This design was run with modified .lib files in place of the original ASAP7 PDK's. Gate delays, capacitances and power were changed (see the excerpt below), so these are not the results of the original ASAP7. The PDK's .lef, .gds and wire RC files are unchanged.

File: src/rtl/barcode_serial_reader_pkg.sv
// -----------------------------------------------------------------------------
// barcode_serial_reader_pkg
//   Shared definitions for the 11-bit barcode receive path.
//   Barcode word layout: [10:9] start guard (2'b10), [8:5] number,
//   [4:1] bitwise complement of the number, [0] stop bit (1'b1).
//   Contents: field positions, guard constants, error codes, FSM state
//   encodings and a helper that builds the error code from the check flags.
// -----------------------------------------------------------------------------
package barcode_serial_reader_pkg;

    localparam int BC_W_DEF  = 11;
    localparam int NUM_W_DEF = 4;

    // Field bit positions inside the barcode word
    localparam int START_HI = 10;
    localparam int START_LO = 9;
    localparam int NUM_HI   = 8;
    localparam int NUM_LO   = 5;
    localparam int COMP_HI  = 4;
    localparam int COMP_LO  = 1;
    localparam int STOP_BIT = 0;

    localparam logic [1:0] BC_START = 2'b10;
    localparam logic       BC_STOP  = 1'b1;

    // Error codes; both bits set when guard and complement checks fail together
    localparam logic [1:0] ERR_GUARD = 2'b01;
    localparam logic [1:0] ERR_COMP  = 2'b10;

    // FSM state encodings
    localparam logic [1:0] ST_IDLE  = 2'd0;
    localparam logic [1:0] ST_SHIFT = 2'd1;
    localparam logic [1:0] ST_CHECK = 2'd2;
    localparam logic [1:0] ST_HOLD  = 2'd3;

    function automatic logic [1:0] err_code_f(input logic guard_ok, input logic comp_ok);
        logic [1:0] code;
        code = 2'b00;
        if (!guard_ok) code = code | ERR_GUARD;
        if (!comp_ok)  code = code | ERR_COMP;
        return code;
    endfunction

endpackage

File: src/rtl/barcode_serial_reader_decoder.sv
// -----------------------------------------------------------------------------
// barcode_word_decoder
//   Combinational check and decode of one complete barcode word.
//   Ports:
//     i_word      in  BC_W   reassembled barcode word
//     o_num       out NUM_W  number field (meaningful only when both checks pass)
//     o_guard_ok  out 1      start guard and stop bit are correct
//     o_comp_ok   out 1      complement field matches the number field
// -----------------------------------------------------------------------------
module barcode_word_decoder
    import barcode_serial_reader_pkg::*;
#(
    parameter int BC_W  = BC_W_DEF,
    parameter int NUM_W = NUM_W_DEF
) (
    input  logic [BC_W-1:0]  i_word,
    output logic [NUM_W-1:0] o_num,
    output logic             o_guard_ok,
    output logic             o_comp_ok
);

    assign o_num      = i_word[NUM_HI:NUM_LO];
    assign o_guard_ok = (i_word[START_HI:START_LO] == BC_START) &&
                        (i_word[STOP_BIT] == BC_STOP);
    assign o_comp_ok  = (i_word[COMP_HI:COMP_LO] == ~i_word[NUM_HI:NUM_LO]);

endmodule

File: src/rtl/barcode_serial_reader.sv
// -----------------------------------------------------------------------------
// barcode_serial_reader
//   Receives an 11-bit barcode serially (MSB first), reassembles it, validates
//   the guard/stop bits and the complement field, and presents the decoded
//   4-bit number on a valid/ready interface. Rejected words raise a one-cycle
//   err pulse with a reason code.
//   Optional feature macro: BC_ERR_COUNT_EN adds a saturating rejected-word
//   counter on the err_count port.
//   Ports:
//     clk        in   1          rising-edge clock
//     rst        in   1          asynchronous active-high reset
//     bc_bit     in   1          serial barcode bit
//     bc_valid   in   1          bc_bit valid
//     bc_ready   out  1          reader accepts bc_bit (beat = valid & ready)
//     num        out  NUM_W      decoded number, stable while num_valid
//     num_valid  out  1          decoded number available
//     num_ready  in   1          sink accepts num
//     err        out  1          one-cycle pulse: word rejected
//     err_code   out  2          01 guard/stop, 10 complement, 11 both; 0 when err low
//     err_count  out  ERR_CNT_W  (BC_ERR_COUNT_EN) saturating rejected-word count
// -----------------------------------------------------------------------------
module barcode_serial_reader
    import barcode_serial_reader_pkg::*;
#(
    parameter int BC_W      = BC_W_DEF,
    parameter int NUM_W     = NUM_W_DEF
`ifdef BC_ERR_COUNT_EN
    ,
    parameter int ERR_CNT_W = 8
`endif
) (
    input  logic             clk,
    input  logic             rst,
    input  logic             bc_bit,
    input  logic             bc_valid,
    output logic             bc_ready,
    output logic [NUM_W-1:0] num,
    output logic             num_valid,
    input  logic             num_ready,
    output logic             err,
    output logic [1:0]       err_code
`ifdef BC_ERR_COUNT_EN
    ,
    output logic [ERR_CNT_W-1:0] err_count
`endif
);

    logic [1:0]       r_state;
    logic [BC_W-1:0]  r_shift;
    logic [3:0]       r_bit_cnt;
    logic [NUM_W-1:0] r_num;
    logic             r_num_valid;
    logic             r_err;
    logic [1:0]       r_err_code;

    logic [NUM_W-1:0] w_num;
    logic             w_guard_ok;
    logic             w_comp_ok;
    logic             w_beat;

    barcode_word_decoder #(
        .BC_W  (BC_W),
        .NUM_W (NUM_W)
    ) u_decoder (
        .i_word     (r_shift),
        .o_num      (w_num),
        .o_guard_ok (w_guard_ok),
        .o_comp_ok  (w_comp_ok)
    );

    assign bc_ready  = (r_state == ST_IDLE) || (r_state == ST_SHIFT);
    assign w_beat    = bc_valid && bc_ready;
    assign num       = r_num;
    assign num_valid = r_num_valid;
    assign err       = r_err;
    assign err_code  = r_err_code;

    always_ff @(posedge clk or posedge rst) begin
        if (rst) begin
            r_state     <= ST_IDLE;
            r_shift     <= '0;
            r_bit_cnt   <= 4'd0;
            r_num       <= '0;
            r_num_valid <= 1'b0;
            r_err       <= 1'b0;
            r_err_code  <= 2'b00;
        end else begin
            // err/err_code are single-cycle pulses
            r_err      <= 1'b0;
            r_err_code <= 2'b00;

            case (r_state)
                ST_IDLE: begin
                    // Idle line is 0; a 1 is the first start-guard bit
                    if (w_beat && bc_bit) begin
                        r_shift   <= {{(BC_W-1){1'b0}}, 1'b1};
                        r_bit_cnt <= 4'd1;
                        r_state   <= ST_SHIFT;
                    end
                end
                ST_SHIFT: begin
                    if (w_beat) begin
                        r_shift   <= {r_shift[BC_W-2:0], bc_bit};
                        r_bit_cnt <= r_bit_cnt + 4'd1;
                        if (r_bit_cnt == 4'(BC_W - 1)) begin
                            r_state <= ST_CHECK;
                        end
                    end
                end
                ST_CHECK: begin
                    r_bit_cnt <= 4'd0;
                    if (w_guard_ok && w_comp_ok) begin
                        r_num       <= w_num;
                        r_num_valid <= 1'b1;
                        r_state     <= ST_HOLD;
                    end else begin
                        r_err      <= 1'b1;
                        r_err_code <= err_code_f(w_guard_ok, w_comp_ok);
                        r_state    <= ST_IDLE;
                    end
                end
                default: begin
                    // ST_HOLD: num is kept after the transfer
                    if (num_ready) begin
                        r_num_valid <= 1'b0;
                        r_state     <= ST_IDLE;
                    end
                end
            endcase
        end
    end

`ifdef BC_ERR_COUNT_EN
    logic [ERR_CNT_W-1:0] r_err_count;

    assign err_count = r_err_count;

    // Counts on the same edge that raises err, so it tracks pulses one-for-one
    always_ff @(posedge clk or posedge rst) begin
        if (rst) begin
            r_err_count <= '0;
        end else if ((r_state == ST_CHECK) && !(w_guard_ok && w_comp_ok) &&
                     (r_err_count != {ERR_CNT_W{1'b1}})) begin
            r_err_count <= r_err_count + ERR_CNT_W'(1);
        end
    end
`endif

endmodule

File: config.mk
export PLATFORM = asap7
export DESIGN_NAME = barcode_serial_reader
export DESIGN_NICKNAME = d
export VERILOG_FILES = /design/src/rtl/barcode_serial_reader_pkg.sv /design/src/rtl/barcode_serial_reader_decoder.sv /design/src/rtl/barcode_serial_reader.sv
export SDC_FILE = /design/constraint.sdc
export NUM_CORES = 1
export LEC_CHECK = 0
export BC_NLDM_LIB_FILES = /design/modified/asap7sc7p5t_AO_RVT_FF_nldm_211120.lib /design/modified/asap7sc7p5t_INVBUF_RVT_FF_nldm_220122.lib /design/modified/asap7sc7p5t_OA_RVT_FF_nldm_211120.lib /design/modified/asap7sc7p5t_SIMPLE_RVT_FF_nldm_211120.lib /design/modified/asap7sc7p5t_SEQ_RVT_FF_nldm_220123.lib
export CAP_MARGIN = 30
export CORE_ASPECT_RATIO = 0.6
export CORE_UTILIZATION = 50
export CORNER = BC
export CTS_CLUSTER_DIAMETER = 25
export DETAILED_ROUTE_END_ITERATION = 8
export DONT_BUFFER_PORTS = 1
export PLACE_DENSITY = 0.68
export SLEW_MARGIN = 30
export SYNTH_ARGS = -nofsm -noshare
export SYNTH_HDL_FRONTEND = slang
export SYNTH_SLANG_ARGS = --single-unit
File: constraint.sdc
# times in ps, capacitances in fF
create_clock -name clk -period 230 [get_ports clk]
set_input_delay 46 -clock clk [delete_from_list [all_inputs] [get_ports clk]]
set_output_delay 46 -clock clk [all_outputs]
set_load 3 [all_outputs]
File: asap7_excerpts/config.mk
# Some lines of asap7/config.mk
# A value set with ?= is a default, which the design's own settings replace.
export DONT_USE_CELLS          = *x1p*_ASAP7* *xp*_ASAP7*
export DONT_USE_CELLS          += SDF* ICG*
export PLACE_DENSITY ?= 0.60
export MIN_ROUTING_LAYER       ?= M2
export MIN_CLK_ROUTING_LAYER   ?= M4
export MAX_ROUTING_LAYER       ?= M7
File: asap7_excerpts/tech.lef
# Some lines of asap7/lef/asap7_tech_1x_201209.lef
LAYER M1
  TYPE ROUTING ;
  DIRECTION VERTICAL ;
  PITCH 0.036 ;
  WIDTH 0.018 ;
END M1
LAYER M2
  TYPE ROUTING ;
  DIRECTION HORIZONTAL ;
  WIDTH 0.018 ;
  PITCH 0.045 0.036 ;
END M2
LAYER M3
  TYPE ROUTING ;
  DIRECTION VERTICAL ;
  PITCH 0.036 ;
  WIDTH 0.018 ;
END M3
LAYER M4
  TYPE ROUTING ;
  DIRECTION HORIZONTAL ;
  PITCH 0.048 ;
  WIDTH 0.024 ;
END M4
LAYER M5
  TYPE ROUTING ;
  DIRECTION VERTICAL ;
  PITCH 0.048 ;
  WIDTH 0.024 ;
END M5
LAYER M6
  TYPE ROUTING ;
  DIRECTION HORIZONTAL ;
  PITCH 0.064 ;
  WIDTH 0.032 ;
END M6
LAYER M7
  TYPE ROUTING ;
  DIRECTION VERTICAL ;
  PITCH 0.064 ;
  WIDTH 0.032 ;
  TYPE ROUTING ;
  DIRECTION VERTICAL ;
END M7
# Some lines of asap7/lef/asap7sc7p5t_28_R_1x_220121a.lef
SITE asap7sc7p5t
  CLASS CORE ;
  SIZE 0.054 BY 0.270 ;
END asap7sc7p5t
File: asap7_excerpts/setRC.tcl
# Some lines of asap7/setRC.tcl
# Resistance in kohm and capacitance in fF, per um of wire. Final timing uses extracted values instead.
set_layer_rc -layer M2 -resistance 4.62311E-02 -capacitance 1.84542E-01
set_layer_rc -layer M3 -resistance 3.63251E-02 -capacitance 1.53955E-01
set_layer_rc -layer M4 -resistance 2.03083E-02 -capacitance 1.89434E-01
set_layer_rc -layer M5 -resistance 1.93005E-02 -capacitance 1.71593E-01
set_layer_rc -layer M6 -resistance 1.18619E-02 -capacitance 1.76146E-01
set_layer_rc -layer M7 -resistance 1.25311E-02 -capacitance 1.47030E-01
set_wire_rc -signal -resistance 3.23151E-02 -capacitance 1.73323E-01
set_wire_rc -clock -resistance 5.13971E-02 -capacitance 1.44549E-01
File: asap7_excerpts/modified/cells.lib
/* Modified .lib (not the original ASAP7 values) */
/* Excerpt of the modified library that the flow read. It holds, for a selection of cell families,
   the type with the most total area after synthesis of the first run. It also covers part of the
   worst setup path after layout of the first run. Delay tables are given for some arcs of that
   path, cut to the rows and columns near its slews and loads. Of an arc's conditions, only those
   that set its delay on the path are kept. The other tables are samples, cut to their first index
   points. All files have the units and conditions of the first. Other cells, attributes and tables
   are omitted. */
/* /design/modified/asap7sc7p5t_AO_RVT_FF_nldm_211120.lib (modified) */
library (asap7sc7p5t_AO_RVT_FF_nldm_211120) {
  delay_model : table_lookup;
  capacitive_load_unit (1,ff);
  leakage_power_unit : "1pW";
  time_unit : "1ps";
  voltage_unit : "1V";
  nom_voltage : 0.77;
  lu_table_template (delay_template_7x7_x1) {
    variable_1 : input_net_transition;
    variable_2 : total_output_net_capacitance;
  }
  power_lut_template (power_template_7x7_x1) {
    variable_1 : input_transition_time;
    variable_2 : total_output_net_capacitance;
  }
  cell (AO21x2_ASAP7_75t_R) {
    area : 0.10206;
    pin (Y) {
      direction : output;
      function : "(A1 * A2) + (B)";
      max_capacitance : 92.16;
      timing () {
        related_pin : "B";
        timing_sense : positive_unate;
        timing_type : combinational;
        when : "(!A1 * !A2)";
        cell_rise (delay_template_7x7_x1) {
          index_1 ("20, 40, 80");
          index_2 ("1.44, 2.88");
          values ( \
            "12.6418, 14.3638", \
            "15.4255, 17.1766", \
            "18.995, 20.8881" \
          );
        }
      }
    }
    pin (A1) {
      direction : input;
      capacitance : 0.470923;
    }
    pin (A2) {
      direction : input;
      capacitance : 0.483024;
    }
    pin (B) {
      direction : input;
      capacitance : 0.483216;
    }
  }
  cell (AOI21x1_ASAP7_75t_R) {
    area : 0.11664;
    leakage_power () {
      value : 168.857;
    }
    pin (Y) {
      direction : output;
      function : "(!A1 * !B) + (!A2 * !B)";
      max_capacitance : 23.04;
      internal_power () {
        related_pin : "B";
        when : "(!A1 * !A2)";
        rise_power (power_template_7x7_x1) {
          index_1 ("5, 10");
          index_2 ("0.36, 0.72, 1.44");
          values ( \
            "0.321552, 0.326286, 0.331206", \
            "0.316141, 0.318767, 0.3234" \
          );
        }
      }
    }
    pin (A1) {
      direction : input;
      capacitance : 0.94224;
    }
    pin (A2) {
      direction : input;
      capacitance : 0.828225;
    }
    pin (B) {
      direction : input;
      capacitance : 0.943631;
    }
  }
}
/* /design/modified/asap7sc7p5t_INVBUF_RVT_FF_nldm_220122.lib (modified) */
library (asap7sc7p5t_INVBUF_RVT_FF_nldm_211120) {
  lu_table_template (delay_template_7x7_x1) {
    variable_1 : input_net_transition;
    variable_2 : total_output_net_capacitance;
  }
  cell (BUFx2_ASAP7_75t_R) {
    area : 0.0729;
    leakage_power () {
      value : 110.463;
    }
    pin (Y) {
      direction : output;
      function : "A";
      max_capacitance : 92.16;
      timing () {
        related_pin : "A";
        timing_sense : positive_unate;
        timing_type : combinational;
        cell_rise (delay_template_7x7_x1) {
          index_1 ("5, 10");
          index_2 ("1.44, 2.88, 5.76");
          values ( \
            "11.1647, 13.1768, 16.7448", \
            "12.5062, 14.5133, 18.0834" \
          );
        }
      }
    }
    pin (A) {
      direction : input;
      capacitance : 0.611665;
    }
  }
  cell (INVx1_ASAP7_75t_R) {
    area : 0.04374;
    leakage_power () {
      value : 54.1429;
    }
    pin (Y) {
      direction : output;
      function : "!A";
      max_capacitance : 46.08;
      timing () {
        related_pin : "A";
        timing_sense : negative_unate;
        timing_type : combinational;
        cell_rise (delay_template_7x7_x1) {
          index_1 ("5, 10, 20");
          index_2 ("0.72, 1.44, 2.88");
          values ( \
            "5.45694, 7.53187, 11.5949", \
            "7.00985, 9.29875, 13.3435", \
            "9.20752, 12.2479, 17.0388" \
          );
        }
      }
    }
    pin (A) {
      direction : input;
      capacitance : 0.492276;
    }
  }
}
/* /design/modified/asap7sc7p5t_OA_RVT_FF_nldm_211120.lib (modified) */
library (asap7sc7p5t_OA_RVT_FF_nldm_211120) {
  lu_table_template (delay_template_7x7_x1) {
    variable_1 : input_net_transition;
    variable_2 : total_output_net_capacitance;
  }
  power_lut_template (power_template_7x7_x1) {
    variable_1 : input_transition_time;
    variable_2 : total_output_net_capacitance;
  }
  cell (OAI22x1_ASAP7_75t_R) {
    area : 0.1458;
    leakage_power () {
      value : 230.55;
    }
    pin (Y) {
      direction : output;
      function : "(!A1 * !A2) + (!B1 * !B2)";
      max_capacitance : 46.08;
      timing () {
        related_pin : "A1";
        timing_sense : negative_unate;
        timing_type : combinational;
        cell_rise (delay_template_7x7_x1) {
          index_1 ("5, 10");
          index_2 ("0.72, 1.44");
          values ( \
            "8.08201, 10.2416", \
            "9.27554, 11.4288" \
          );
        }
      }
      internal_power () {
        related_pin : "B2";
        when : "(!A1 * A2 * !B1)";
        rise_power (power_template_7x7_x1) {
          index_1 ("5, 10, 20");
          index_2 ("0.72, 1.44, 2.88");
          values ( \
            "0.54946, 0.550919, 0.55442", \
            "0.540045, 0.540495, 0.546645", \
            "0.538346, 0.539438, 0.536993" \
          );
        }
      }
    }
    pin (A1) {
      direction : input;
      capacitance : 0.982065;
    }
    pin (A2) {
      direction : input;
      capacitance : 1.09486;
    }
    pin (B1) {
      direction : input;
      capacitance : 0.9056;
    }
    pin (B2) {
      direction : input;
      capacitance : 1.02439;
    }
  }
}
/* /design/modified/asap7sc7p5t_SIMPLE_RVT_FF_nldm_211120.lib (modified) */
library (asap7sc7p5t_SIMPLE_RVT_FF_nldm_250407) {
  lu_table_template (delay_template_7x7) {
    variable_1 : input_net_transition;
    variable_2 : total_output_net_capacitance;
  }
  cell (AND4x1_ASAP7_75t_R) {
    area : 0.10206;
    pin (Y) {
      direction : output;
      function : "(A * B * C * D)";
      max_capacitance : 46.08;
      timing () {
        related_pin : "C";
        timing_sense : positive_unate;
        timing_type : combinational;
        cell_rise (delay_template_7x7) {
          index_1 ("10, 20");
          index_2 ("0.72, 1.44, 2.88");
          values ( \
            "30.7717, 34.8152, 41.5821", \
            "32.783, 36.8161, 43.5779" \
          );
        }
      }
    }
    pin (A) {
      direction : input;
      capacitance : 0.651014;
    }
    pin (B) {
      direction : input;
      capacitance : 0.60772;
    }
    pin (C) {
      direction : input;
      capacitance : 0.60599;
    }
    pin (D) {
      direction : input;
      capacitance : 0.623755;
    }
  }
  cell (AND5x2_ASAP7_75t_R) {
    area : 0.2916;
    cell_leakage_power : 124.952;
    leakage_power () {
      value : 124.952;
    }
    pin (Y) {
      direction : output;
      function : "(A * B * C * D * E)";
      max_capacitance : 368.64;
      timing () {
        related_pin : "D";
        timing_sense : positive_unate;
        timing_type : combinational;
        cell_rise (delay_template_7x7) {
          index_1 ("20, 40, 80");
          index_2 ("5.76, 11.52");
          values ( \
            "53.6367, 66.3403", \
            "57.0151, 69.7998", \
            "61.3712, 74.3702" \
          );
        }
      }
    }
    pin (A) {
      direction : input;
      capacitance : 1.07576;
    }
    pin (B) {
      direction : input;
      capacitance : 1.02821;
    }
    pin (C) {
      direction : input;
      capacitance : 1.05969;
    }
    pin (D) {
      direction : input;
      capacitance : 1.02672;
    }
    pin (E) {
      direction : input;
      capacitance : 1.01512;
    }
  }
  cell (NAND2x1_ASAP7_75t_R) {
    area : 0.08748;
    cell_leakage_power : 74.4833;
    leakage_power () {
      value : 74.4833;
    }
    pin (Y) {
      direction : output;
      function : "(!A) + (!B)";
      max_capacitance : 46.08;
      timing () {
        related_pin : "A";
        timing_sense : negative_unate;
        timing_type : combinational;
        cell_rise (delay_template_7x7) {
          index_1 ("5, 10");
          index_2 ("0.72, 1.44");
          values ( \
            "8.53043, 10.7329", \
            "10.3334, 12.549" \
          );
        }
      }
    }
    pin (A) {
      direction : input;
      capacitance : 1.10056;
    }
    pin (B) {
      direction : input;
      capacitance : 1.10216;
    }
  }
  cell (OR4x1_ASAP7_75t_R) {
    area : 0.10206;
    cell_leakage_power : 88.0942;
    leakage_power () {
      value : 88.0942;
    }
    pin (Y) {
      direction : output;
      function : "(A) + (B) + (C) + (D)";
      max_capacitance : 46.08;
      timing () {
        related_pin : "A";
        timing_sense : positive_unate;
        timing_type : combinational;
        cell_rise (delay_template_7x7) {
          index_1 ("5, 10");
          index_2 ("0.72, 1.44");
          values ( \
            "8.76012, 10.5688", \
            "10.0118, 11.8227" \
          );
        }
      }
    }
    pin (A) {
      direction : input;
      capacitance : 0.492698;
    }
    pin (B) {
      direction : input;
      capacitance : 0.460234;
    }
    pin (C) {
      direction : input;
      capacitance : 0.459251;
    }
    pin (D) {
      direction : input;
      capacitance : 0.472832;
    }
  }
  cell (TIEHIx1_ASAP7_75t_R) {
    area : 0.04374;
    cell_leakage_power : 0.968628;
    leakage_power () {
      value : 0.968628;
    }
    pin (H) {
      direction : output;
      function : "1";
    }
  }
  cell (XOR2x1_ASAP7_75t_R) {
    area : 0.17496;
    cell_leakage_power : 172.663;
    leakage_power () {
      value : 172.663;
    }
    pin (Y) {
      direction : output;
      function : "(A * !B) + (!A * B)";
      max_capacitance : 46.08;
      timing () {
        related_pin : "A";
        timing_sense : positive_unate;
        timing_type : combinational;
        when : "!B";
        cell_rise (delay_template_7x7) {
          index_1 ("10, 20, 40, 80");
          index_2 ("0.72, 1.44");
          values ( \
            "18.3423, 20.9884", \
            "21.4326, 24.0772", \
            "25.5909, 28.2145", \
            "30.886, 33.5148" \
          );
        }
      }
    }
    pin (A) {
      direction : input;
      capacitance : 1.4964;
    }
    pin (B) {
      direction : input;
      capacitance : 1.49329;
    }
  }
}
/* /design/modified/asap7sc7p5t_SEQ_RVT_FF_nldm_220123.lib (modified) */
library (asap7sc7p5t_SEQ_RVT_FF_nldm_220123) {
  lu_table_template (delay_template_7x7) {
    variable_1 : input_net_transition;
    variable_2 : total_output_net_capacitance;
  }
  power_lut_template (passive_power_template_7x1) {
    variable_1 : input_transition_time;
  }
  cell (DFFASRHQNx1_ASAP7_75t_R) {
    area : 0.37908;
    leakage_power () {
      value : 314.607;
    }
    pin (QN) {
      direction : output;
      function : "IQN";
      max_capacitance : 46.08;
      timing () {
        related_pin : "CLK";
        timing_sense : non_unate;
        timing_type : rising_edge;
        cell_rise (delay_template_7x7) {
          index_1 ("10, 20, 40, 80");
          index_2 ("1.44, 2.88");
          values ( \
            "51.2412, 58.3567", \
            "54.5452, 61.6601", \
            "59.3358, 66.4527", \
            "65.6189, 72.7314" \
          );
        }
      }
    }
    pin (CLK) {
      direction : input;
      capacitance : 0.452837;
      internal_power () {
        when : "(!D * !RESETN * !SETN * !QN)";
        rise_power (passive_power_template_7x1) {
          index_1 ("5, 10");
          values ( \
            "0.551925, 0.543939" \
          );
        }
      }
    }
    pin (D) {
      direction : input;
      capacitance : 0.561086;
    }
    pin (RESETN) {
      direction : input;
      capacitance : 0.722618;
    }
    pin (SETN) {
      direction : input;
      capacitance : 1.04801;
    }
    ff (IQN,IQNN) {
      clear : "!SETN";
      clocked_on : "CLK";
      next_state : "!D";
      preset : "!RESETN";
    }
  }
}
Results with the modified .lib:
; ---- Cells and area after synthesis of the first run, for the excerpt's cell types
[synth_cell_usage]
columns = lib_cell, n, area_um2
row1 = DFFASRHQNx1, 25, 9.477
row2 = OAI22x1, 11, 1.604
row3 = AOI21x1, 7, 0.816
row4 = INVx1, 17, 0.744
row5 = XOR2x1, 4, 0.700
row6 = OR4x1, 4, 0.408
row7 = BUFx2, 5, 0.364
row8 = AND5x2, 1, 0.292
row9 = NAND2x1, 2, 0.175
row10 = AND4x1, 1, 0.102
row11 = AO21x2, 1, 0.102
row12 = TIEHIx1, 1, 0.044
row13 = other types (14), 39, 4.345
row14 = all cells, 118, 19.173

; ---- Cell delays on the worst setup path of the routed design of the first run
; With extracted wires. A load is pins plus wire; the timer also models wire resistance, so a delay can differ from the table's value at that load.
[layout_launch]
path_kind = register to register
launch_clock_arrival_ps = 30.7
[layout_path_arcs]
columns = lib_cell, arc, edges, input_wire_delay_ps, input_slew_ps, load_fF, cell_delay_ps, t_out_ps
row1 = DFFASRHQNx1, CLK -> QN, rise -> rise, 0.0, 25.2, 2.61, 61.4, 92.1
row2 = XOR2x1, A -> Y, rise -> rise, 0.3, 31.8, 0.74, 23.9, 116.3
row3 = AND4x1, C -> Y, rise -> rise, 0.1, 17.9, 2.86, 43.0, 159.3
row4 = AND5x2, D -> Y, rise -> rise, 0.2, 32.4, 4.19, 52.1, 211.7
row5 = AO21x2, B -> Y, rise -> rise, 0.1, 29.1, 0.64, 12.9, 224.7
[layout_capture]
arrival_ps = 224.8
t_required_ps = 248.6
path_slack_ps = 23.8

Results with the modified .lib:
==> summary.txt, run 1 <==
Outcome
  • Status: complete, no violations

Worst setup path
  • Reg2reg path depth: 4
  • Critical-path maximum fanout: 5
  • Worst Path Required: 249 ps
  • Crit end category: flop
  • WP buf/inv: 0
  • Crit-path max cell delay: 61 ps
  • Setup crit start kind: flop
  • CP max-delay cell: DFFASRHQNx1
  • Cell Chain, Critical Path: XOR2x1 > AND4x1 > AND5x2 > AO21x2
  • Arr. time, crit path: 225 ps
  • Setup CP Type: reg2reg
  • Critical Path Stages: 4
  • Cell family with most CP delay: simple AND/OR/NAND/NOR gates

Layout
  • Filler instances: 200
  • FF+latch area: 9.477 um^2
  • Area Overhead vs Synth: 15.89%
  • Share of layout cells above drive strength 1: 0.2680
  • Final #Nets: 159
  • Finished Layout Cells: 187
  • Area taken by multi-input logic gates: 8.544 um^2
  • Ant diodes: 0

STA
  • Clk_skew: 4.144 ps
  • Fin crit share: 0.8966
  • Setup violators final: 0
  • Setup TNS: 0 ps
  • Fin. Hold Viols: 0
  • RSZ-0062 raised after global routing: no
  • Slew Limit Fails: 0
  • Max-slew headroom: 0.5335
  • Fin crit period: 206.2 ps
  • Worst slew pin tran: 149.3 ps
  • Fmax: 4.849 GHz

CTS
  • Resized cells post-CTS: 0
  • CTS tree: built
  • Clk sinks: 25
  • Hold buffers post-CTS: 0
  • Clock slew at reported path FFs: 25 ps
  • Root Driver: BUFx2
  • Buffer levels on the longest clock path: 2
  • H-tree levels: 1
  • Setup repair bufs after CTS: 0
  • Clk Latency, worst-skew pair: 33 ps
  • Num CTS Buffers: 3

Power
  • Net Sw Power: 0.2822 mW
  • Comb power frac: 0.457
  • Max rail drop VDD: 0.01009 V
  • LEAKAGE: 14.66 nW
  • Clock power frac: 0.083
  • Switching share of power: 0.3119
  • P per Cell Area: 40,720 nW/um^2
  • Internal power: 0.6225 mW
  • Total power: 0.9048 mW
  • Sequential Power Share: 0.460

Floorplan
  • Initial core utilization: 0.5262
  • Horiz. Die Dim: 9.994 um
  • FP Rows: 17
  • Total core area: 36.44 um^2
  • Die area: 67.92 um^2
  • Io pins: 14
  • Die span in y: 6.796 um

Drt
  • Routed vias: 1,247
  • Initial DRT Pass Iterations: 2
  • Drc violations: 0
  • Antenna-violating nets left: 0
  • Drt wl/cell: 1.770 um
  • Routed WL: 331 um
  • Starting DRC count in detailed routing: 22
  • Via-per-instance ratio: 6.668

GRT
  • Tot GR Track Use: 0.06366
  • Largest net degree at the start of global routing: 26
  • Total global routing overflow: 0
  • First-pass GRT wire length: 532 um
  • Vias in the first global route: 1,121

Synth
  • Synth Warn #: 1
  • Cell taking the most area after synthesis: DFFASRHQNx1
  • Xor/xnor cell area share of the yosys netlist: 0.06996
  • Post-synthesis instance total: 118
  • Syn Area/Cell: 0.1625 um^2
  • Seq/Total Area, Yosys: 0.4943
  • Synth Register Bits: 25
  • Most instantiated cells after synthesis: DFFASRHQNx1 (25), INVx1 (17), OAI22x1 (11)
  • Count leader, synth: DFFASRHQNx1
  • Post-Syn Area: 19.17 um^2
  • Post-synthesis compound-gate area fraction: 0.2517
  • Top post-synthesis cells by area: DFFASRHQNx1 (49%), OAI22x1 (8.4%), AOI21x1 (4.3%)
  • Ys flop type: DFFASRHQNx1
  • Adder-Cell Fraction of Synth Area: 0
  • Largest family of logic cells by synthesized area: compound AO/OA/AOI/OAI gates
  • Async SR Flop Fraction: 1.000
  • Share of the synthesized area in the top cell type: 0.4943
  • Simple-Gate Fraction of Synth Area: 0.1240
  • Synth unique cells: 26

Place
  • Post-DP HPWL: 256.1 um
  • Routability Congestion: 0.5402
  • I/O Buffers: 0
  • Inst Count DP: 183

Min path
  • Worst min path class: in2reg
  • Hold depth: 1

Flow run
  • Max Cap Viol: 0
-- per-layer routing --
layer  track usage  wire length [um]
M2          0.1580               140
M3          0.1143               140
M4         0.03118                46
M5        0.007514                 4
M6               0                 0
M7               0                 0
-- stage by stage --
stage	setup WS [ps]	util	hold WS, ps	cell area (um^2)
detailed placement	26.91	0.6010	47.04	21.90
global placement	27.65	0.6010	46.08	21.90
finish	23.78	0.6098	8.838	22.22
CTS	23.33	0.6098	8.278	22.22
floorplan	15.00	-	43.03	20.22
global route	19.11	0.6098	7.430	22.22
-- power by group through the flow --
| stage | logic [mW] | registers [mW] | clock network (mW) |
|---|---|---|---|
| after detailed placement | 0.413 | 0.424 | 0 |
| after global placement | 0.410 | 0.424 | 0 |
| after floorplan | 0.311 | 0.442 | 0 |
| final | 0.413 | 0.416 | 0.0749 |
| after CTS | 0.413 | 0.416 | 0.0768 |
| after global routing | 0.428 | 0.421 | 0.0810 |
-- sequential cells by signal (all words and copies together), names as in the netlist --
signal / flops
r_shift: 11
num_valid: 1
r_state: 2
num: 4
err_code: 2
err: 1
r_bit_cnt: 4
-- path summary, 6_finish.rpt --
| kind | start | end | slack [ps] |
|---|---|---|---|
| max | r_shift[3]$_DFFE_PP0P_ | num_valid$_DFFE_PP0P_ | 24 |
| min | bc_bit | r_shift[0]$_DFFE_PP0P_ | 9 |
| max reg2reg | r_shift[3]$_DFFE_PP0P_ | num_valid$_DFFE_PP0P_ | 24 |
| min reg2reg | r_bit_cnt[3]$_DFFE_PP0P_ | r_bit_cnt[3]$_DFFE_PP0P_ | 47 |
| max in group asynchronous | rst | r_shift[3]$_DFFE_PP0P_ | 176 |
| min in group asynchronous | rst | err_code[0]$_DFF_PP0_ | 27 |
-- cells by family after synthesis --
| group | count (synthesis) |
|---|---|
| DFF | 25 |
| AOI/OAI and AO/OA | 39 |
| other | 1 |
| and+or+nand+nor | 23 |
| buffers and inverters | 22 |
| xor gates and xnor gates | 8 |
-- cells in the final DEF (no fill, tap or decap), types with 2 or more instances in the layout --
cell type    count
AND2x2           3
AND5x1           2
AO21x1           3
AOI21x1          7
BUFx2            3
BUFx3           12
DFFASRHQNx1     25
INVx1           17
NAND2x1          2
OA21x2           8
OA22x2           3
OAI21x1          3
OAI22x1         11
OR2x2            4
OR3x1            4
OR4x1            4
TIEHIx1         25
XNOR2x2          4
XOR2x1           4
-- area by class of cell --
type                    count  share of cell area
inverters                  17             0.03346
flip-flops and latches     25              0.4265
tie cells                  25             0.04921
clock inverters             1            0.004593
well taps                  34             0.04462
clock buffers               3            0.009843
repair buffers             12             0.04724
multi-input cells          70              0.3845
-- worst register-to-register path, stage by stage, from the launching register on --
cell and delay, ps:
DFFASRHQNx1 61, XOR2x1 24, AND4x1 43, AND5x2 52, AO21x2 13
(Power assumes the default switching activity.)
==> run 2: changes to the inputs <==
--- a/config.mk
+++ b/config.mk
@@ -7,13 +7,13 @@
 export LEC_CHECK = 0
 export BC_NLDM_LIB_FILES = /design/modified/asap7sc7p5t_AO_RVT_FF_nldm_211120.lib /design/modified/asap7sc7p5t_INVBUF_RVT_FF_nldm_220122.lib /design/modified/asap7sc7p5t_OA_RVT_FF_nldm_211120.lib /design/modified/asap7sc7p5t_SIMPLE_RVT_FF_nldm_211120.lib /design/modified/asap7sc7p5t_SEQ_RVT_FF_nldm_220123.lib
 export CAP_MARGIN = 30
-export CORE_ASPECT_RATIO = 0.6
-export CORE_UTILIZATION = 50
+export CORE_ASPECT_RATIO = 1.25
+export CORE_UTILIZATION = 61
 export CORNER = BC
 export CTS_CLUSTER_DIAMETER = 25
 export DETAILED_ROUTE_END_ITERATION = 8
 export DONT_BUFFER_PORTS = 1
-export PLACE_DENSITY = 0.68
+export PLACE_DENSITY = 0.79
 export SLEW_MARGIN = 30
 export SYNTH_ARGS = -nofsm -noshare
 export SYNTH_HDL_FRONTEND = slang
Results with the modified .lib:
==> run 2 against run 1 <==
Net effect:
- via count down 2.6%
- clock power fell by 5.1%
- wire length fell by 4.5%
- power is 1.2% lower
- die area shrank 15%
- largest power group unchanged
- setup slack worse by 1.6 ps
==> summary.txt, run 2 (synthesis gave the netlist of run 1 again) <==
GRT
  • First-pass GRT wire length: 529 um (-0.56%)
  • Vias in the first global route: 1,093 (-2.5%)
  • Tot GR Track Use: 0.07149 (+0.007831)
  • Largest net degree at the start of global routing: 26 (unchanged)
  • Total global routing overflow: 0 (unchanged)

Layout
  • Most frequent cells in the layout: DFFASRHQNx1 (25), TIEHIx1 (25), INVx1 (17)
  • Share of layout cells above drive strength 1: 0.2632 (-0.004816)
  • Filler instances: 142 (-29%)
  • FF+latch area: 9.477 um^2 (unchanged)
  • Number of flip-flops in the largest register: 11 (unchanged)
  • Ant diodes: 0 (unchanged)
  • Top reg by flops: r_shift
  • Area taken by multi-input logic gates: 8.544 um^2 (unchanged)
  • Area Overhead vs Synth: 16.80%
  • Post-route cell area: 22.39 um^2 (+0.79%)
  • Final #Nets: 158 (-0.63%)

Power
  • Clock power frac: 0.080 (-0.003)
  • Net Sw Power: 0.2776 mW (-1.6%)
  • Comb power frac: 0.457 (about the same)
  • Total power: 0.8935 mW (-1.2%)
  • LEAKAGE: 14.52 nW (-0.91%)
  • Max rail drop VDD: 0.02058 V (+100%)
  • Sequential Power Share: 0.463 (+0.003)
  • Switching share of power: 0.3107 (-0.001222)
  • Internal power: 0.6158 mW (-1.1%)
  • P per Cell Area: 39,900 nW/um^2 (-2.0%)

Drt
  • M4 WL: 41 um (-11%)
  • Drc violations: 0 (unchanged)
  • Routed vias: 1,214 (-2.6%)
  • M3 WL: 171 um (+22%)
  • Initial DRT Pass Iterations: 2 (unchanged)
  • WL M2: 97 um (-31%)
  • Antenna-violating nets left: 0 (unchanged)
  • Routed WL: 316 um (-4.5%)
  • Starting DRC count in detailed routing: 23 (+4.5%)
  • Drt wl/cell: 1.612 um (-8.9%)
  • Via-per-instance ratio: 6.194 (-7.1%)

Place
  • Post-DP HPWL: 246.1 um (-3.9%)
  • Place WS: 25.93 ps (-0.9823 ps)
  • Routability Congestion: 0.4911 (-9.1%)
  • I/O Buffers: 0 (unchanged)
  • DP Area: 22.10 um^2 (+0.93%)

Worst setup path
  • Setup crit start kind: flop
  • Critical-path maximum fanout: 5 (unchanged)
  • Setup CP Type: reg2reg
  • Crit end category: flop
  • FF-to-FF setup slack: 22 ps (-2 ps)
  • Arr. time, crit path: 228 ps (+3 ps)
  • Worst Path Required: 250 ps (about the same)

CTS
  • H-tree levels: 1 (unchanged)
  • Buffer levels on the longest clock path: 2 (unchanged)
  • Setup repair bufs after CTS: 0 (unchanged)
  • Root Driver: BUFx2
  • Hold buffers post-CTS: 0 (unchanged)
  • Clk sinks: 25 (unchanged)
  • Clk Latency, worst-skew pair: 31 ps (about the same)
  • Num CTS Buffers: 3 (unchanged)
  • CTS tree: built
  • Clock slew at reported path FFs: 25 ps (about the same)
  • Resized cells post-CTS: 0 (unchanged)

STA
  • Fin crit share: 0.9037 (+0.007078)
  • Clk_skew: 3.117 ps (-1.027 ps)
  • Slew Limit Fails: 0 (unchanged)
  • Setup ws final: 22.16 ps (-1.628 ps)
  • Setup violators final: 0 (unchanged)
  • RSZ-0062 raised after global routing: no
  • Worst slew pin tran: 145.2 ps (-4.047 ps)
  • Max-slew headroom: 0.5462 (+0.01265)
  • Setup TNS: 0 ps (unchanged)
  • Fmax: 4.811 GHz (-0.78%)
  • Fin. Hold Viols: 0 (unchanged)
  • Fin crit period: 207.8 ps (+1.628 ps)

Floorplan
  • Die span in y: 8.268 um (+22%)
  • Io pins: 14 (unchanged)
  • Total core area: 29.51 um^2 (-19%)
  • Initial core utilization: 0.6497 (+0.1235)
  • FP Rows: 22 (+5)
  • Horiz. Die Dim: 7.014 um (-30%)
  • Die area: 57.99 um^2 (-15%)

Outcome
  • Status: complete, no violations

Flow run
  • Max Cap Viol: 0 (unchanged)

Min path
  • Worst min path class: in2reg
==> run 2: worst paths after layout <==
check / cells after the start / startpoint / to
worst min register to register: 1 / r_bit_cnt[3]$_DFFE_PP0P_ / r_bit_cnt[3]$_DFFE_PP0P_
worst max register to register: 4 / r_shift[1]$_DFFE_PP0P_ / num_valid$_DFFE_PP0P_
max in group asynchronous: 1 / rst / r_shift[3]$_DFFE_PP0P_
worst min-delay path: 1 / bc_bit / r_shift[0]$_DFFE_PP0P_
min in group asynchronous: 1 / rst / err_code[0]$_DFF_PP0_
worst max-delay path: 4 / r_shift[1]$_DFFE_PP0P_ / num_valid$_DFFE_PP0P_
==> run 2: area by class of cell <==
class	instances	share of cell area
Clock inverter	1	0.003255
Tap cell	44	0.05729
Clock buffer	3	0.009766
Sequential cell	25	0.4232
Tie cell	25	0.04883
Inverter	17	0.03320
Multi-Input combinational cell	70	0.3815
Timing Repair Buffer	11	0.04297
==> run 2: routing by layer <==
| layer | GRT usage | up-vias | share of wire |
|---|---|---|---|
| M1 | - | 454 | - |
| M2 | 0.1456 | 668 | 0.31 |
| M3 | 0.1533 | 83 | 0.54 |
| M4 | 0.02582 | 9 | 0.13 |
| M5 | 0.02334 | 0 | 0.019 |
| M6 | 0 | 0 | 0 |
| M7 | 0 | - | 0 |
==> run 2: power by group through the flow <==
stage	clock, mW	combinational [mW]	sequential, mW
final	0.0711	0.408	0.414
after global routing	0.0768	0.423	0.418
after CTS	0.0721	0.407	0.414
after detailed placement	0	0.407	0.422
after global placement	0	0.403	0.420
after floorplan	0	0.311	0.442
==> run 2: critical path, cell delays in order (launching register included) <==
cell and delay, ps:
DFFASRHQNx1 62, XOR2x1 24, AND4x1 44, AND5x2 53, AO21x2 13
==> run 2: per-stage QoR <==
| step | std cells | util | hold slack, ps |
|---|---|---|---|
| floorplan | 142 | - | 43.03 |
| global placement | 192 | 0.7490 | 45.05 |
| detailed placement | 192 | 0.7490 | 46.20 |
| CTS | 196 | 0.7589 | 8.720 |
| global route | 196 | 0.7589 | 7.761 |
| finish | 196 | 0.7589 | 8.840 |
